[src/rtl/ram8_pkg.sv]
// Shared definitions for the 8-entry x 32-bit RAM access controller.
package ram8_pkg;

    localparam int RAM_AW    = 3;
    localparam int RAM_DW    = 32;
    localparam int RAM_DEPTH = 8;

    // Width of the lock run counter; covers the legal MAX_LOCK range 1..15.
    localparam int LOCK_CNT_W = 4;

    // Lock ownership state: nobody owns the RAM, or requester 0/1 holds it.
    typedef enum logic [1:0] {
        IDLE  = 2'd0,
        LOCK0 = 2'd1,
        LOCK1 = 2'd2
    } arb_state_t;

    // Convert a requester index into its one-hot grant vector.
    function automatic logic [1:0] idx_to_onehot(input logic idx);
        logic [1:0] v;
        if (idx) begin
            v = 2'b10;
        end else begin
            v = 2'b01;
        end
        return v;
    endfunction

    // Convert a one-hot-or-zero grant vector back into an index (bit 1 wins).
    function automatic logic onehot_to_idx(input logic [1:0] oh);
        return oh[1];
    endfunction

endpackage

[src/rtl/ram8_arbiter_rr_pick2.sv]
// Combinational 2-way round-robin picker: a lone request is always granted,
// on contention the requester that did not win last time is granted.
module rr_pick2 (
    input  logic [1:0] i_req,
    input  logic       i_last,
    output logic [1:0] o_gnt
);

    // Pick one requester; i_last names the previous winner.
    always_comb begin
        o_gnt = 2'b00;
        case (i_req)
            2'b01:   o_gnt = 2'b01;
            2'b10:   o_gnt = 2'b10;
            2'b11:   o_gnt = i_last ? 2'b01 : 2'b10;
            default: o_gnt = 2'b00;
        endcase
    end

endmodule

[src/rtl/ram8_arbiter.sv]
// Two-requester access controller for the 8 x 32 RAM. One access per cycle,
// round-robin between requesters, optional bounded lock for read-modify-write
// sequences, and a registered per-requester read return one cycle after grant.
module ram8_arbiter
    import ram8_pkg::*;
#(
    parameter int MAX_LOCK = 4,
    parameter int AW       = RAM_AW,
    parameter int DW       = RAM_DW
) (
    input  logic            clk,
    input  logic            reset,
    input  logic [1:0]      req,
    input  logic [1:0]      we,
    input  logic [1:0]      lock,
    input  logic [2*AW-1:0] addr,
    input  logic [2*DW-1:0] wdata,
    output logic [1:0]      gnt,
    output logic [1:0]      rvalid,
    output logic [2*DW-1:0] rdata,
    output logic            ram_en,
    output logic            ram_write,
    output logic [AW-1:0]   ram_address,
    output logic [DW-1:0]   ram_in,
    input  logic [DW-1:0]   ram_out
);

    // Lock run limit in counter width.
    localparam logic [LOCK_CNT_W-1:0] LOCK_LIMIT = LOCK_CNT_W'(MAX_LOCK);

    arb_state_t              r_state;
    arb_state_t              w_state_nxt;
    logic                    r_last;
    logic                    w_last_nxt;
    logic [LOCK_CNT_W-1:0]   r_lock_cnt;
    logic [LOCK_CNT_W-1:0]   w_lock_cnt_nxt;

    logic [1:0]              w_pick;
    logic [1:0]              w_arb_gnt;
    logic [1:0]              w_gnt;
    logic                    w_any;
    logic                    w_sel;
    logic                    w_owner;
    logic                    w_other;
    logic                    w_sel_we;
    logic [AW-1:0]           w_sel_addr;
    logic [DW-1:0]           w_sel_wdata;
    logic [1:0]              w_rd_take;

    logic [1:0]              r_rvalid;
    logic [2*DW-1:0]         r_rdata;

    // While idle, the round-robin picker decides contention.
    rr_pick2 u_pick (
        .i_req  (req),
        .i_last (r_last),
        .o_gnt  (w_pick)
    );

    // In a LOCK state the owner is the requester named by the state.
    assign w_owner = (r_state == LOCK1);
    assign w_other = ~w_owner;

    // Grant decision: round-robin when idle; when locked the owner keeps the
    // RAM unless its run has reached the limit and the other side is waiting.
    // An owner that drops its request leaves a one-cycle bubble.
    always_comb begin
        w_arb_gnt = 2'b00;
        case (r_state)
            IDLE: begin
                w_arb_gnt = w_pick;
            end
            LOCK0, LOCK1: begin
                if (!req[w_owner]) begin
                    w_arb_gnt = 2'b00;
                end else if ((r_lock_cnt >= LOCK_LIMIT) && req[w_other]) begin
                    w_arb_gnt = idx_to_onehot(w_other);
                end else begin
                    w_arb_gnt = idx_to_onehot(w_owner);
                end
            end
            default: begin
                w_arb_gnt = 2'b00;
            end
        endcase
    end

    // Reset forces the grant (and therefore the RAM strobes) low immediately.
    assign w_gnt = reset ? 2'b00 : w_arb_gnt;
    assign w_any = |w_gnt;
    assign w_sel = onehot_to_idx(w_gnt);

    // Steer the granted requester's command fields onto the RAM pins.
    always_comb begin
        w_sel_we    = 1'b0;
        w_sel_addr  = {AW{1'b0}};
        w_sel_wdata = {DW{1'b0}};
        if (w_sel) begin
            w_sel_we    = we[1];
            w_sel_addr  = addr[2*AW-1:AW];
            w_sel_wdata = wdata[2*DW-1:DW];
        end else begin
            w_sel_we    = we[0];
            w_sel_addr  = addr[AW-1:0];
            w_sel_wdata = wdata[DW-1:0];
        end
    end

    assign gnt         = w_gnt;
    assign ram_en      = w_any;
    assign ram_write   = w_any & w_sel_we;
    assign ram_address = w_any ? w_sel_addr  : {AW{1'b0}};
    assign ram_in      = w_any ? w_sel_wdata : {DW{1'b0}};

    // Next ownership state, lock run count and last winner.
    always_comb begin
        w_state_nxt    = IDLE;
        w_lock_cnt_nxt = {LOCK_CNT_W{1'b0}};
        if (w_any) begin
            w_last_nxt = w_sel;
        end else begin
            w_last_nxt = r_last;
        end
        case (r_state)
            IDLE: begin
                if (w_any && lock[w_sel]) begin
                    w_state_nxt    = w_sel ? LOCK1 : LOCK0;
                    w_lock_cnt_nxt = {{(LOCK_CNT_W-1){1'b0}}, 1'b1};
                end else begin
                    w_state_nxt    = IDLE;
                    w_lock_cnt_nxt = {LOCK_CNT_W{1'b0}};
                end
            end
            LOCK0, LOCK1: begin
                // Ownership continues only on a locked grant to the owner;
                // the count saturates so an unopposed owner keeps the RAM.
                if (w_any && (w_sel == w_owner) && lock[w_owner]) begin
                    w_state_nxt = r_state;
                    if (r_lock_cnt >= LOCK_LIMIT) begin
                        w_lock_cnt_nxt = LOCK_LIMIT;
                    end else begin
                        w_lock_cnt_nxt = r_lock_cnt + {{(LOCK_CNT_W-1){1'b0}}, 1'b1};
                    end
                end else begin
                    w_state_nxt    = IDLE;
                    w_lock_cnt_nxt = {LOCK_CNT_W{1'b0}};
                end
            end
            default: begin
                w_state_nxt    = IDLE;
                w_lock_cnt_nxt = {LOCK_CNT_W{1'b0}};
            end
        endcase
    end

    // Arbitration state registers; last starts at 1 so requester 0 wins first.
    always_ff @(posedge clk or posedge reset) begin
        if (reset) begin
            r_state    <= IDLE;
            r_last     <= 1'b1;
            r_lock_cnt <= {LOCK_CNT_W{1'b0}};
        end else begin
            r_state    <= w_state_nxt;
            r_last     <= w_last_nxt;
            r_lock_cnt <= w_lock_cnt_nxt;
        end
    end

    // A granted read captures the RAM output at the edge ending its cycle.
    assign w_rd_take = w_gnt & ~we;

    // Read return: rvalid pulses one cycle, rdata holds until the next read.
    always_ff @(posedge clk or posedge reset) begin
        if (reset) begin
            r_rvalid <= 2'b00;
            r_rdata  <= {(2*DW){1'b0}};
        end else begin
            r_rvalid <= w_rd_take;
            if (w_rd_take[0]) begin
                r_rdata[DW-1:0] <= ram_out;
            end
            if (w_rd_take[1]) begin
                r_rdata[2*DW-1:DW] <= ram_out;
            end
        end
    end

    assign rvalid = r_rvalid;
    assign rdata  = r_rdata;

endmodule

[config.mk]
export PLATFORM = asap7
export DESIGN_NAME = ram8_arbiter
export DESIGN_NICKNAME = d
export VERILOG_FILES = /design/src/rtl/ram8_pkg.sv /design/src/rtl/ram8_arbiter_rr_pick2.sv /design/src/rtl/ram8_arbiter.sv
export SDC_FILE = /design/constraint.sdc
export NUM_CORES = 1
export LEC_CHECK = 0
export ABC_AREA = 0
export BUFFER_PORTS_ARGS = -buffer_cell BUFx4_ASAP7_75t_R
export CAP_MARGIN = 20
export CORE_MARGIN = 1
export CORE_UTILIZATION = 30
export CORNER = WC
export CTS_BUF_LIST = BUFx4_ASAP7_75t_R BUFx8_ASAP7_75t_R BUFx16f_ASAP7_75t_R
export CTS_CLUSTER_SIZE = 8
export DETAILED_ROUTE_END_ITERATION = 10
export PLACE_DENSITY = 0.55
export SLEW_MARGIN = 20
export SYNTH_ARGS = -nofsm -noshare
export SYNTH_HDL_FRONTEND = slang
export SYNTH_SLANG_ARGS = --single-unit
export TNS_END_PERCENT = 1
[constraint.sdc]
# times in ps, capacitances in fF
create_clock -name clk -period 830 [get_ports clk]
set_input_delay 207.5 -clock clk [delete_from_list [all_inputs] [get_ports clk]]
set_output_delay 207.5 -clock clk [all_outputs]
set_load 0.5 [all_outputs]
After elaboration in Yosys (flattened, before gate mapping) --
Index checks and enable logic that the tools add are counted.
Word-level totals: bits in registers 73, output and inout port bits 105
Cells by class: $add $sub $neg 1, order comparisons 4, equal/unequal tests 7, muxes and demuxes 29, bitwise gates (word level) 4, reductions and logical operators 7
Operators by type and width (count):
- $mux W32 | 2
- $mux W2 | 9
- $mux W1 | 10
- $mux W4 | 2
- $pmux W2 S2 | 2
- $pmux W4 S2 | 1
- $eq A2 B2 Y1 const B | 3
- $lt A1 B2 Y1 const B | 3
- $mux W3 | 2
- $pmux W2 S3 | 1
- $add A4 B1 Y4 const B | 1
- $eq A2 B1 Y1 const B | 2
- $ge A4 B3 Y1 const B | 1
- $logic_and A1 B1 Y1 | 4
- $reduce_or A2 Y1 | 2
- $and A2 B2 Y2 | 1
- $logic_not A2 Y1 | 1
- $ne A2 B2 Y1 const B | 1
- $not A2 Y2 | 1
- $and A1 B1 Y1 | 1
- $eq A1 B1 Y1 | 1
- $not A1 Y1 | 1

Longest topological paths before layout --
Gate-level depths: netlist (run 1).
depth after elaboration 14, gate-level depth with buffers 10, mapped depth without buffers 6

Hierarchy --
From an unflattened synthesis (run 1), not the netlist that was laid out.
Unflattened totals: cells, all modules 450, area total of the unflattened synthesis 59.559 um^2
By module, submodules not included:
- ram8_arbiter | times used 1, cells each 447, area each 59.282 um^2, seq. area each 27.294 um^2
- rr_pick2 | times used 1, cells each 3, area each 0.277 um^2, seq. area each 0.000 um^2

Least setup slack after synthesis (run 1) --
Ideal clock, no wire load.
kind input to output, start point input port reset, end point output port ram_in[22], data arrival time 590.3 ps, path slack 32.2 ps, stages on the path 5, buffers on the path 3, cells stage by stage INVx1 BUFx2 BUFx2 AO32x1 BUFx3
On the way: cells in the longest elaborated chain, start to end 3, elaborated cells between the ends (all ways) 4
Ends and longest elaborated chain:
- start, declared | line ram8_arbiter.sv:12 | input logic reset,
- $mux W2 * | line ram8_arbiter.sv:89 | assign w_gnt = reset ? 2'b00 : w_arb_gnt;
- $mux W32 or $reduce_or A2 Y1 (tied branches) | line ram8_arbiter.sv:98, ram8_arbiter.sv:90
- $mux W32 * | line ram8_arbiter.sv:113 | assign ram_in = w_any ? w_sel_wdata : {DW{1'b0}};
- end, declared | line ram8_arbiter.sv:24 | output logic [DW-1:0] ram_in,
Mark *: on every way between the ends. The rest lies on a longest branch, timed or not.

Worst setup path in the final report (run 1) --
start point input port req[0], end point output port ram_in[31]
On the way: cells in the longest elaborated chain, start to end 9, elaborated cells between the ends (all ways) 16
Ends and longest elaborated chain:
- start, declared | line ram8_arbiter.sv:13 | input logic [1:0] req,
- $mux W1 (not written as such) (2 in a row) | line ram8_arbiter.sv:76 | end else if ((r_lock_cnt >= LOCK_LIMIT) && req[w_other]) begin
- $logic_and A1 B1 Y1 | line ram8_arbiter.sv:76
- $mux W2 | line ram8_arbiter.sv:76
- $mux W2 | line ram8_arbiter.sv:74 | if (!req[w_owner]) begin
- $pmux W2 S2 * | line ram8_arbiter.sv:69 | case (r_state)
- $mux W2 * | line ram8_arbiter.sv:89
- $mux W32 or $reduce_or A2 Y1 (tied branches) | line ram8_arbiter.sv:98, ram8_arbiter.sv:90
- $mux W32 * | line ram8_arbiter.sv:113
Mark *: on every way between the ends. The rest lies on a longest branch, timed or not. The select of a mux whose other input is x is not followed.

==> summary.txt, run 1 <==
Timing
  • Period utilisation layout: 0.938
  • RSZ-0062 raised after global routing: no
  • Actual slew at the worst max-slew pin: 207 ps
  • Slew margin rel.: 0.354
  • # setup viols final: 0
  • Minimum clock period: 779 ps
  • Max-slew violation count: 0
  • F_max: 1280 MHz
  • Max Clock Skew: 6.00 ps
  • Final Hold Vio Count: 0
  • Setup TNS: 0 ps

Clocking
  • H-tree lvl count: 3
  • Clock latency on the worst-skew pair: 90 ps
  • Postcts setup bufs: 0
  • Inserted Clock Buffers: 9
  • Root Driver: BUFx4
  • CTS max path bufs: 2
  • Resized Gates After CTS: 0
  • CTS tree: built
  • Clock-pin slew on the worst setup and hold paths: 35 ps
  • Total clock sinks: 72
  • Hold-fix buffers, CTS: 0

Logic synthesis
  • Yosys top cell area share: 0.470
  • Post-synthesis instance total: 417
  • Seq cells post-synth: 72
  • Adder-Cell Fraction of Synth Area: 0
  • Synthesized cell area: 58.0 um2
  • Top cells by count, synth: DFFASRHQNx1 (72), INVx1 (71), OA21x2 (70)
  • Sequential area share after synthesis: 0.470
  • Largest family of logic cells by synthesized area: compound AO/OA/AOI/OAI gates
  • Yosys synthesis warning count: 1
  • Synth cell types: 31
  • Simple-Gate Fraction of Synth Area: 0.134
  • Main flop type after synthesis: DFFASRHQNx1
  • Dominant cell type by area after synthesis: DFFASRHQNx1
  • Compound-Gate Fraction of Synth Area: 0.214
  • FFs w/ async S/R, synth: 1.00
  • Most instantiated library cell after synthesis: DFFASRHQNx1
  • Xor and xnor area share after synthesis: 0
  • Top cells by area, synth: DFFASRHQNx1 (47%), OA21x2 (12%), AO32x1 (7.0%)
  • Mean post-synth cell area: 0.139 um2

Setup path
  • Worst-path cell chain: BUFx4 -> INVx1 -> OA21x2 -> OR5x1 -> INVx4 -> AO32x1 -> BUFx4
  • Setup Crit Path Kind: in2out
  • Critical Path End Type: output port
  • Worst Path Required: 623 ps
  • Crit path arrival time: 571 ps
  • Slowest cell on the critical path: OR5x1
  • Top cell by count, worst path: BUFx4
  • Highest fanout seen on the critical path: 38
  • Startpoint Class: input port
  • Crit-path max cell delay: 97 ps

Layout
  • P&R area growth vs syn: 39.9%
  • Final net count: 763
  • Share of layout cells above drive strength 1: 0.535
  • ANT cells: 0

GRT
  • First-pass GRT wire length: 2440 um
  • GR Overflow Total: 0
  • Gr usage total: 0.0775
  • Number of global-route vias before repair: 4628
  • Largest net degree at the start of global routing: 49

Floorplanning
  • Row count: 51
  • Die height: 15.9 um
  • Die Wd: 15.9 um
  • Die area: 253 um2
  • IO Count: 215
  • Initial Utilization: 0.304
  • Core area: 191 um2

Drt
  • Pre-Repair DR Iteration Count: 3
  • Residual DRC: 0
  • Wire length per cell: 2.12 um
  • Vias per cell: 6.34
  • Iter 0 DRT Violations: 123
  • DRT Wirelength: 1610 um
  • Routed Antenna Nets: 0
  • Vias: 4816

Hold path
  • Worst min path class: reg2reg

Status
  • Status: complete, no violations

Power and ir drop
  • Leakage power: 917 nW
  • Worst vdd ir: 0.881 mV
  • Tot Pwr: 0.271 mW
  • Pwr Density: 3340 mW/mm2

Placement
  • IO Port Bufs: 214
  • GP Congestion: 0.579
  • DPL Wire Length: 1170 um

Job
  • MaxCap Viol Count: 0
[report_power, final]
group / switching (mW) / internal (mW)
Sequential: 0.00644 / 0.103
Combinational: 0.0403 / 0.0729
Clock: 0.0283 / 0.0190
Total: 0.0751 / 0.195
[state kept, by name, indices dropped and copies added, names as in the netlist]
name / count
r_state: 2
r_lock_cnt: 3
rvalid: 2
r_last: 1
rdata: 64
[cells by family after synthesis]
logic type	Yosys count
AOI/OAI and AO/OA	116
DFF	72
and+or+nand+nor	86
buffers and inverters	142
other	1
[critical path: cells and delay by family]
family	cells	cell delay, ps
buf+inv	4	156
compound gates	2	104
simple gates	1	97
[placed cells by master, fill, tap and decap left out, types with 2 or more instances in the layout]
| master | instances |
|---|---|
| TIEHIx1 | 72 |
| AO21x1 | 4 |
| BUFx2 | 4 |
| BUFx4 | 224 |
| AND2x2 | 2 |
| OR2x2 | 32 |
| OA21x2 | 70 |
| NOR2x1 | 2 |
| INVx4 | 5 |
| DFFASRHQNx1 | 72 |
| OR3x1 | 33 |
| AND3x1 | 6 |
| INVx1 | 70 |
| INVx2 | 5 |
| AND4x1 | 5 |
| OAI21x1 | 2 |
| AO32x1 | 35 |
| OA211x2 | 2 |
[worst paths after layout]
path / startpoint / endpoint / slack, ps / cells after the start
hold / removal: r_last / r_last / 99 / 1
max in group asynchronous: reset / r_last / 430 / 5
setup reg to reg: r_state[0] / rdata[17] / 237 / 5
min in group asynchronous: reset / rdata[1] / 159 / 2
hold reg to reg: r_last / r_last / 99 / 1
setup / recovery: req[0] / ram_in[31] / 51 / 7
[stage by stage]
stage	util	setup WS [ps]	hold slack, ps	instance area (um2)	instances
2_1_floorplan	-	32.2	87.5	61.1	488
3_3_place_gp	0.415	59.2	98.0	79.4	742
3_5_place_dp	0.415	52.5	99.2	79.4	742
4_1_cts	0.423	51.9	98.9	80.8	758
5_1_grt	0.425	30.1	102	81.2	760
6_report	0.425	51.2	99.1	81.2	760
[cell type report]
cell class,instances,area (um2)
Fill cell,1017,110
Sequential cell,72,27.3
Timing Repair Buffer,220,22.5
Multi-Input combinational cell,202,20.2
Inverter,76,3.59
Tie cell,72,3.15
Tap cell,102,2.97
Clock buffer,10,1.02
Clock inverter,6,0.423
[metal layers]
layer	global-route usage	share of wire	routed length, um	up-vias
M1	-	-	-	1761
M2	0.168	0.38	605	2601
M3	0.136	0.42	678	366
M4	0.0569	0.16	261	88
M5	0.0229	0.041	66	0
M6	0	0	0	0
M7	0	0	0	-
Note: power is estimated with default switching activity, not from simulation.
==> inputs of run 2 (changes only) <==
--- a/config.mk
+++ b/config.mk
@@ -16,3 +16,3 @@
 export DETAILED_ROUTE_END_ITERATION = 10
-export PLACE_DENSITY = 0.55
+export PLACE_DENSITY_LB_ADDON = 0.3
 export SLEW_MARGIN = 20
==> constraint.sdc (replaced) <==
# times in ps, capacitances in fF
create_clock -name clk -period 830 [get_ports clk]
set_input_delay 83 -clock clk [delete_from_list [all_inputs] [get_ports clk]]
set_output_delay 83 -clock clk [all_outputs]
set_load 0.5 [all_outputs]
==> run 2 against run 1 <==
Against the previous run: sequential share of layout area down 0.12 points; via count is 0.33% lower; largest power group unchanged; critical path type is now reg2out; register-to-register slack got worse by 8 ps; die area stayed put; combinational power hardly changed.
==> summary.txt, run 2 (synthesis gave the netlist of run 1 again) <==
Setup path
  • Worst-path cell chain: INVx2 -> AND3x1 -> OR5x1 -> INVx4 -> AO32x1 -> BUFx4
  • Crit path arrival time: 671 ps (+99 ps)
  • Startpoint Class: flip-flop
  • Setup Crit Path Kind: reg2out
  • R2R Setup Slk: 229 ps (-8 ps)
  • Worst Setup SP: r_state[1]
  • RR Endpoint: rdata[1]
  • Crit path to: ram_in[25]
  • Slowest cell on the critical path: OR5x1
  • Worst Path Required: 747 ps (+124 ps)
  • Critical Path End Type: output port
  • Reg2Reg Depth: 5 (unchanged)
  • Reg-to-Reg Start: r_state[0]
  • Crit-path max cell delay: 153 ps (+57 ps)
  • Highest fanout seen on the critical path: 38 (unchanged)

Clocking
  • Clock-pin slew on the worst setup and hold paths: 35 ps (about the same)
  • Inserted Clock Buffers: 9 (unchanged)
  • CTS max path bufs: 2 (unchanged)
  • H-tree lvl count: 3 (unchanged)
  • Postcts setup bufs: 0 (unchanged)
  • Hold-fix buffers, CTS: 0 (unchanged)
  • Root Driver: BUFx4
  • Total clock sinks: 72 (unchanged)
  • Resized Gates After CTS: 0 (unchanged)
  • CTS tree: built
  • Clock latency on the worst-skew pair: 92 ps (+2 ps)

Power and ir drop
  • Clock network power share: 0.185 (+0.010)
  • Sequential Power Share: 0.399 (-0.005)
  • Pwr Density: 3370 mW/mm2 (+0.93%)
  • Switching share of power: 0.274 (-0.00288)
  • Cell internal pwr: 0.198 mW (+1.7%)
  • Comb power frac: 0.416 (-0.005)
  • Leakage power: 925 nW (+0.84%)
  • Switching Power: 0.0752 mW (+0.24%)
  • Worst vdd ir: 0.661 mV (-25%)

Layout
  • Most frequent cells in the layout: BUFx4 (224), DFFASRHQNx1 (72), TIEHIx1 (72)
  • Share of layout cells above drive strength 1: 0.534 (-0.000708)
  • Filler instances: 964 (-5.2%)
  • P&R area growth vs syn: 40.4%
  • Most common cell after layout, fill and taps aside: BUFx4
  • Multi-input logic area: 20.2 um2 (unchanged)
  • ANT cells: 0 (unchanged)
  • Storage cell area: 27.3 um2 (unchanged)
  • Max reg flops: 64 (unchanged)
  • Final net count: 762 (-0.13%)

Timing
  • Minimum clock period: 754 ps (-25.0 ps)
  • Slew margin rel.: 0.287 (-0.0671)
  • F_max: 1330 MHz (+3.3%)
  • Max-slew violation count: 0 (unchanged)
  • Hold WS: 15.9 ps (-83.2 ps)
  • Actual slew at the worst max-slew pin: 228 ps (+21.5 ps)
  • RSZ-0062 raised after global routing: no
  • # setup viols final: 0 (unchanged)
  • Max Clock Skew: 5.67 ps (-0.328 ps)
  • Setup TNS: 0 ps (unchanged)
  • Period utilisation layout: 0.908 (-0.0301)
  • Final Hold Vio Count: 0 (unchanged)

Drt
  • Vias per cell: 6.32 (-0.20%)
  • Pre-Repair DR Iteration Count: 3 (unchanged)
  • Wire length per cell: 2.09 um (-1.5%)
  • Residual DRC: 0 (unchanged)
  • DRT Wirelength: 1590 um (-1.6%)
  • Iter 0 DRT Violations: 61 (-50%)
  • Vias: 4800 (-0.33%)
  • Routed Antenna Nets: 0 (unchanged)

Floorplanning
  • Die height: 15.9 um (unchanged)
  • Row count: 51 (unchanged)
  • Initial Utilization: 0.304 (unchanged)
  • Die Wd: 15.9 um (unchanged)
  • IO Count: 215 (unchanged)
  • Core area: 191 um2 (unchanged)
  • Die area: 253 um2 (unchanged)

GRT
  • First-pass GRT wire length: 2460 um (+0.53%)
  • Gr usage total: 0.0774 (about the same)
  • GR Overflow Total: 0 (unchanged)
  • Number of global-route vias before repair: 4669 (+0.89%)
  • Largest net degree at the start of global routing: 79 (+61%)

Placement
  • IO Port Bufs: 214 (unchanged)
  • DPL Wire Length: 1180 um (+0.38%)
  • GP Congestion: 0.591 (+2.0%)

Hold path
  • Worst min path class: in2async

Status
  • Status: complete, no violations

Job
  • MaxCap Viol Count: 0 (unchanged)
==> run 2: how the worst min path moves through the flow <==
| stage | depth (start not counted) | from | to |
|---|---|---|---|
| 4_1_cts | 3 | ram_out[26] | rdata[26] |
| 2_1_floorplan | 1 | r_last | r_last |
| 5_1_grt | 2 | reset | r_state[1] |
| 6_report | 2 | reset | r_state[1] |
| 3_3_place_gp | 1 | r_last | r_last |
| 3_5_place_dp | 1 | r_last | r_last |
==> run 2: routing by layer <==
metal	wire length, um	up-vias	GRT usage
M7	0	-	0
M6	0	0	0
M5	66	0	0.0267
M4	283	70	0.0581
M3	656	418	0.134
M2	580	2553	0.166
M1	-	1759	-
==> run 2: worst max-delay path, delay by kind of cell, from the launching register on <==
family | cells | cell delay (ps)
and+or+nand+nor | 2 | 187
DFF | 1 | 137
buffers and inverters | 3 | 172
AOI/OAI and AO/OA | 1 | 69
==> run 2: layout make-up <==
class                      instances  share of cell area
tie                               72              0.0387
clock buffer                      11              0.0147
timing repair buffer             219               0.278
sequential                        72               0.335
inverter                          76              0.0440
multi-input combinational        202               0.248
clock inverter                     5             0.00465
tap                              102              0.0365
==> run 2: power by group through the flow <==
| stage | registers (mW) | clock network [mW] | logic (mW) |
|---|---|---|---|
| floorplan | 0.111 | 0 | 0.0619 |
| global route | 0.110 | 0.0549 | 0.120 |
| CTS | 0.110 | 0.0523 | 0.115 |
| detailed placement | 0.112 | 0 | 0.114 |
| global placement | 0.112 | 0 | 0.113 |
| finish | 0.109 | 0.0508 | 0.114 |
==> run 2: metrics by stage <==
| step | setup WS (ps) | std cells | power [mW] | instance area [um2] | util |
|---|---|---|---|---|---|
| floorplan | 281 | 488 | 0.173 | 61.1 | - |
| global placement | 205 | 741 | 0.225 | 79.3 | 0.415 |
| detailed placement | 185 | 741 | 0.226 | 79.3 | 0.415 |
| CTS | 75.3 | 757 | 0.277 | 80.9 | 0.423 |
| global route | 47.2 | 759 | 0.286 | 81.4 | 0.426 |
| finish | 76.2 | 759 | 0.274 | 81.4 | 0.426 |
==> inputs of run 3 (changes only) <==
Settings changed: SYNTH_HIERARCHICAL from default to 1, SYNTH_MINIMUM_KEEP_SIZE from default to 0.
==> run 3 against run 2 <==
Against the previous run: sequential share of layout area down 2.1 points; routed wire length up 2.4%; register-to-register slack worse by 69 ps; critical path type unchanged; via count up 4.8%; highest routed layer unchanged; synthesized cell count up 7.9%.
==> summary.txt, run 3 <==
Status
  • Status: complete, no violations

Power and ir drop
  • Worst vdd ir: 0.822 mV (+24%)
  • Pwr Density: 3650 mW/mm2 (+8.3%)
  • Leakage power: 1060 nW (+14%)
  • Tot Pwr: 0.317 mW (+16%)

Floorplanning
  • Core area: 193 um2 (+1.2%)
  • IO Count: 215 (unchanged)
  • Die height: 16.1 um (+1.2%)
  • Die Wd: 16.1 um (+1.2%)
  • Row count: 51 (unchanged)
  • Die area: 259 um2 (+2.3%)
  • Initial Utilization: 0.308 (+0.00449)

Timing
  • Max Clock Skew: 5.84 ps (+0.168 ps)
  • Setup TNS: 0 ps (unchanged)
  • Period utilisation layout: 0.921 (+0.0131)
  • Final Hold Vio Count: 0 (unchanged)
  • Minimum clock period: 765 ps (+10.8 ps)
  • Actual slew at the worst max-slew pin: 209 ps (-19.0 ps)
  • Max-slew violation count: 0 (unchanged)
  • F_max: 1310 MHz (-1.4%)
  • Minimum setup slack in the final design: 65.4 ps (-10.8 ps)
  • RSZ-0062 raised after global routing: no
  • # setup viols final: 0 (unchanged)
  • Slew margin rel.: 0.347 (+0.0595)

Setup path
  • Startpoint Class: flip-flop
  • Buf/Inv on CP: 4 (+1)
  • Worst-path cell chain: INVx4 -> AND4x2 -> OAI21x1 -> BUFx2 -> NAND2x1 -> BUFx3 -> AND2x2 -> OA21x2 -> BUFx4
  • Crit-path max cell delay: 131 ps (-23 ps)
  • Critical Path End Type: output port
  • Slowest cell on the critical path: DFFASRHQNx1
  • Worst Path Required: 747 ps (about the same)
  • Worst path top cell family by delay: buffers and inverters
  • Setup Crit Path Kind: reg2out
  • Highest fanout seen on the critical path: 39 (+2.6%)
  • Crit path arrival time: 682 ps (+11 ps)

Drt
  • Wire length per cell: 1.96 um (-6.4%)
  • Pre-Repair DR Iteration Count: 4 (+1)
  • Routed Antenna Nets: 0 (unchanged)
  • M2 WL: 592 um (+2.1%)
  • Routed wl M4: 229 um (-19%)
  • Iter 0 DRT Violations: 90 (+48%)
  • Vias per cell: 6.06 (-4.2%)
  • Residual DRC: 0 (unchanged)
  • DRT Wirelength: 1620 um (+2.4%)
  • Vias: 5028 (+4.8%)
  • M3 wire length: 694 um (+5.8%)

GRT
  • Gr usage total: 0.0761 (-0.00127)
  • Number of global-route vias before repair: 4900 (+4.9%)
  • GR Overflow Total: 0 (unchanged)
  • Largest net degree at the start of global routing: 40 (-49%)
  • First-pass GRT wire length: 2530 um (+2.8%)

Hold path
  • Worst min path class: in2reg

Clocking
  • Inserted Clock Buffers: 9 (unchanged)
  • Total clock sinks: 72 (unchanged)
  • Clock-pin slew on the worst setup and hold paths: 35 ps (about the same)
  • Root Driver: BUFx4
  • CTS max path bufs: 2 (unchanged)
  • Clock latency on the worst-skew pair: 92 ps (about the same)
  • Postcts setup bufs: 0 (unchanged)
  • H-tree lvl count: 3 (unchanged)
  • CTS tree: built

Placement
  • IO Port Bufs: 214 (unchanged)
  • DPL Wire Length: 1240 um (+5.0%)
  • GP Congestion: 0.592 (+0.12%)
  • Place WS: 148 ps (-36.3 ps)

Layout
  • Core Util, Final: 0.449 (+0.0231)
  • Share of layout cells above drive strength 1: 0.629 (+0.0949)
  • Max reg flops: 64 (unchanged)
  • P&R area growth vs syn: 45.9%
  • Final net count: 834 (+9.4%)
  • Most frequent cells in the layout: BUFx4 (223), OA21x2 (102), DFFASRHQNx1 (72), TIEHIx1 (72), INVx1 (70)
  • Most common cell after layout, fill and taps aside: BUFx4
  • ANT cells: 0 (unchanged)
  • Filler instances: 977 (+1.3%)

Logic synthesis
  • Yosys synthesis warning count: 33 (+32)
  • Xor and xnor area share after synthesis: 0.00269 (+0.00269)
  • Main flop type after synthesis: DFFASRHQNx1
  • Mean post-synth cell area: 0.132 um2 (-4.9%)
  • Synth cell types: 28 (-9.7%)
  • Yosys top cell area share: 0.458 (-0.0122)
  • Dominant cell type by area after synthesis: DFFASRHQNx1
  • Seq cells post-synth: 72 (unchanged)
  • Post-synthesis instance total: 450 (+7.9%)
  • FFs w/ async S/R, synth: 1.00 (unchanged)
  • Most instantiated library cell after synthesis: OA21x2
  • Largest family of logic cells by synthesized area: simple AND/OR/NAND/NOR gates
  • Adder-Cell Fraction of Synth Area: 0 (unchanged)
  • Simple-Gate Fraction of Synth Area: 0.235 (+0.100)
  • Sequential area share after synthesis: 0.458 (-0.0122)
  • Top cells by area, synth: DFFASRHQNx1 (46%), OA21x2 (17%), OR2x2 (9.7%)
  • Synthesized cell area: 59.6 um2 (+2.7%)
  • Compound-Gate Fraction of Synth Area: 0.202 (-0.0124)
  • Top cells by count, synth: OA21x2 (102), DFFASRHQNx1 (72), INVx1 (71)

Job
  • MaxCap Viol Count: 0 (unchanged)
[run 3: worst paths after layout]
check	startpoint	end	slack (ps)	cells after the start
max	r_state[0]	ram_in[13]	65	9
min	reset	r_last	18	2
max in group asynchronous	reset	rdata[30]	582	3
max reg2reg	r_state[0]	rdata[47]	160	7
min in group asynchronous	reset	r_state[0]	48	2
min reg2reg	r_last	r_last	83	1
[run 3: cells by family (layout without fill, tap and decap cells)]
family          Yosys count  after routing
compound gates          115            115
flops                    72             72
simple gates            157            157
other cells               1             72
xor+xnor                  1              1
buf+inv                 104            311
[run 3: what timing repair did]
item / CTS / global route
resized for setup: 0 / 1
hold buffers: 0 / 0
setup endpoints to repair: 0 / 19
[run 3: layout make-up]
type                            instances  area (um2)  area share
Sequential cell                        72        27.3       0.314
Tie cell                               72        3.15      0.0363
Clock inverter                          5       0.394     0.00453
Inverter                               75        3.40      0.0391
Timing Repair Buffer                  221        22.4       0.258
Tap cell                              102        2.97      0.0342
Multi-Input combinational cell        273        26.2       0.301
Clock buffer                           10        1.09      0.0126
[run 3: metal layers]
metal,share of wire,track usage,vias to the layer above
M1,-,-,1895
M2,0.36,0.157,2639
M3,0.43,0.135,374
M4,0.14,0.0538,120
M5,0.067,0.0330,0
M6,0,0,0
M7,0,0,-
[run 3: per-stage QoR]
stage          instance area (um2)  hold slack (ps)  cells
6_report                      86.9             17.5    830
5_1_grt                       86.9             10.3    830
4_1_cts                       86.8             13.1    830
3_5_place_dp                  85.4             83.8    815
3_3_place_gp                  85.4             84.1    815
2_1_floorplan                 62.7             79.9    521
[run 3: worst reg2reg max path, stage by stage, from the launching register on]
cell         delay [ps]
DFFASRHQNx1         131
INVx4                28
AND4x2               62
OAI21x1              22
BUFx2                94
AO21x2              113
INVx2               110
OA21x2               82
[run 3: power breakdown]
group | total [mW] | internal [mW] | switching (mW)
combinational | 0.147 | 0.0951 | 0.0514
sequential | 0.120 | 0.112 | 0.00746
clock | 0.0493 | 0.0206 | 0.0288
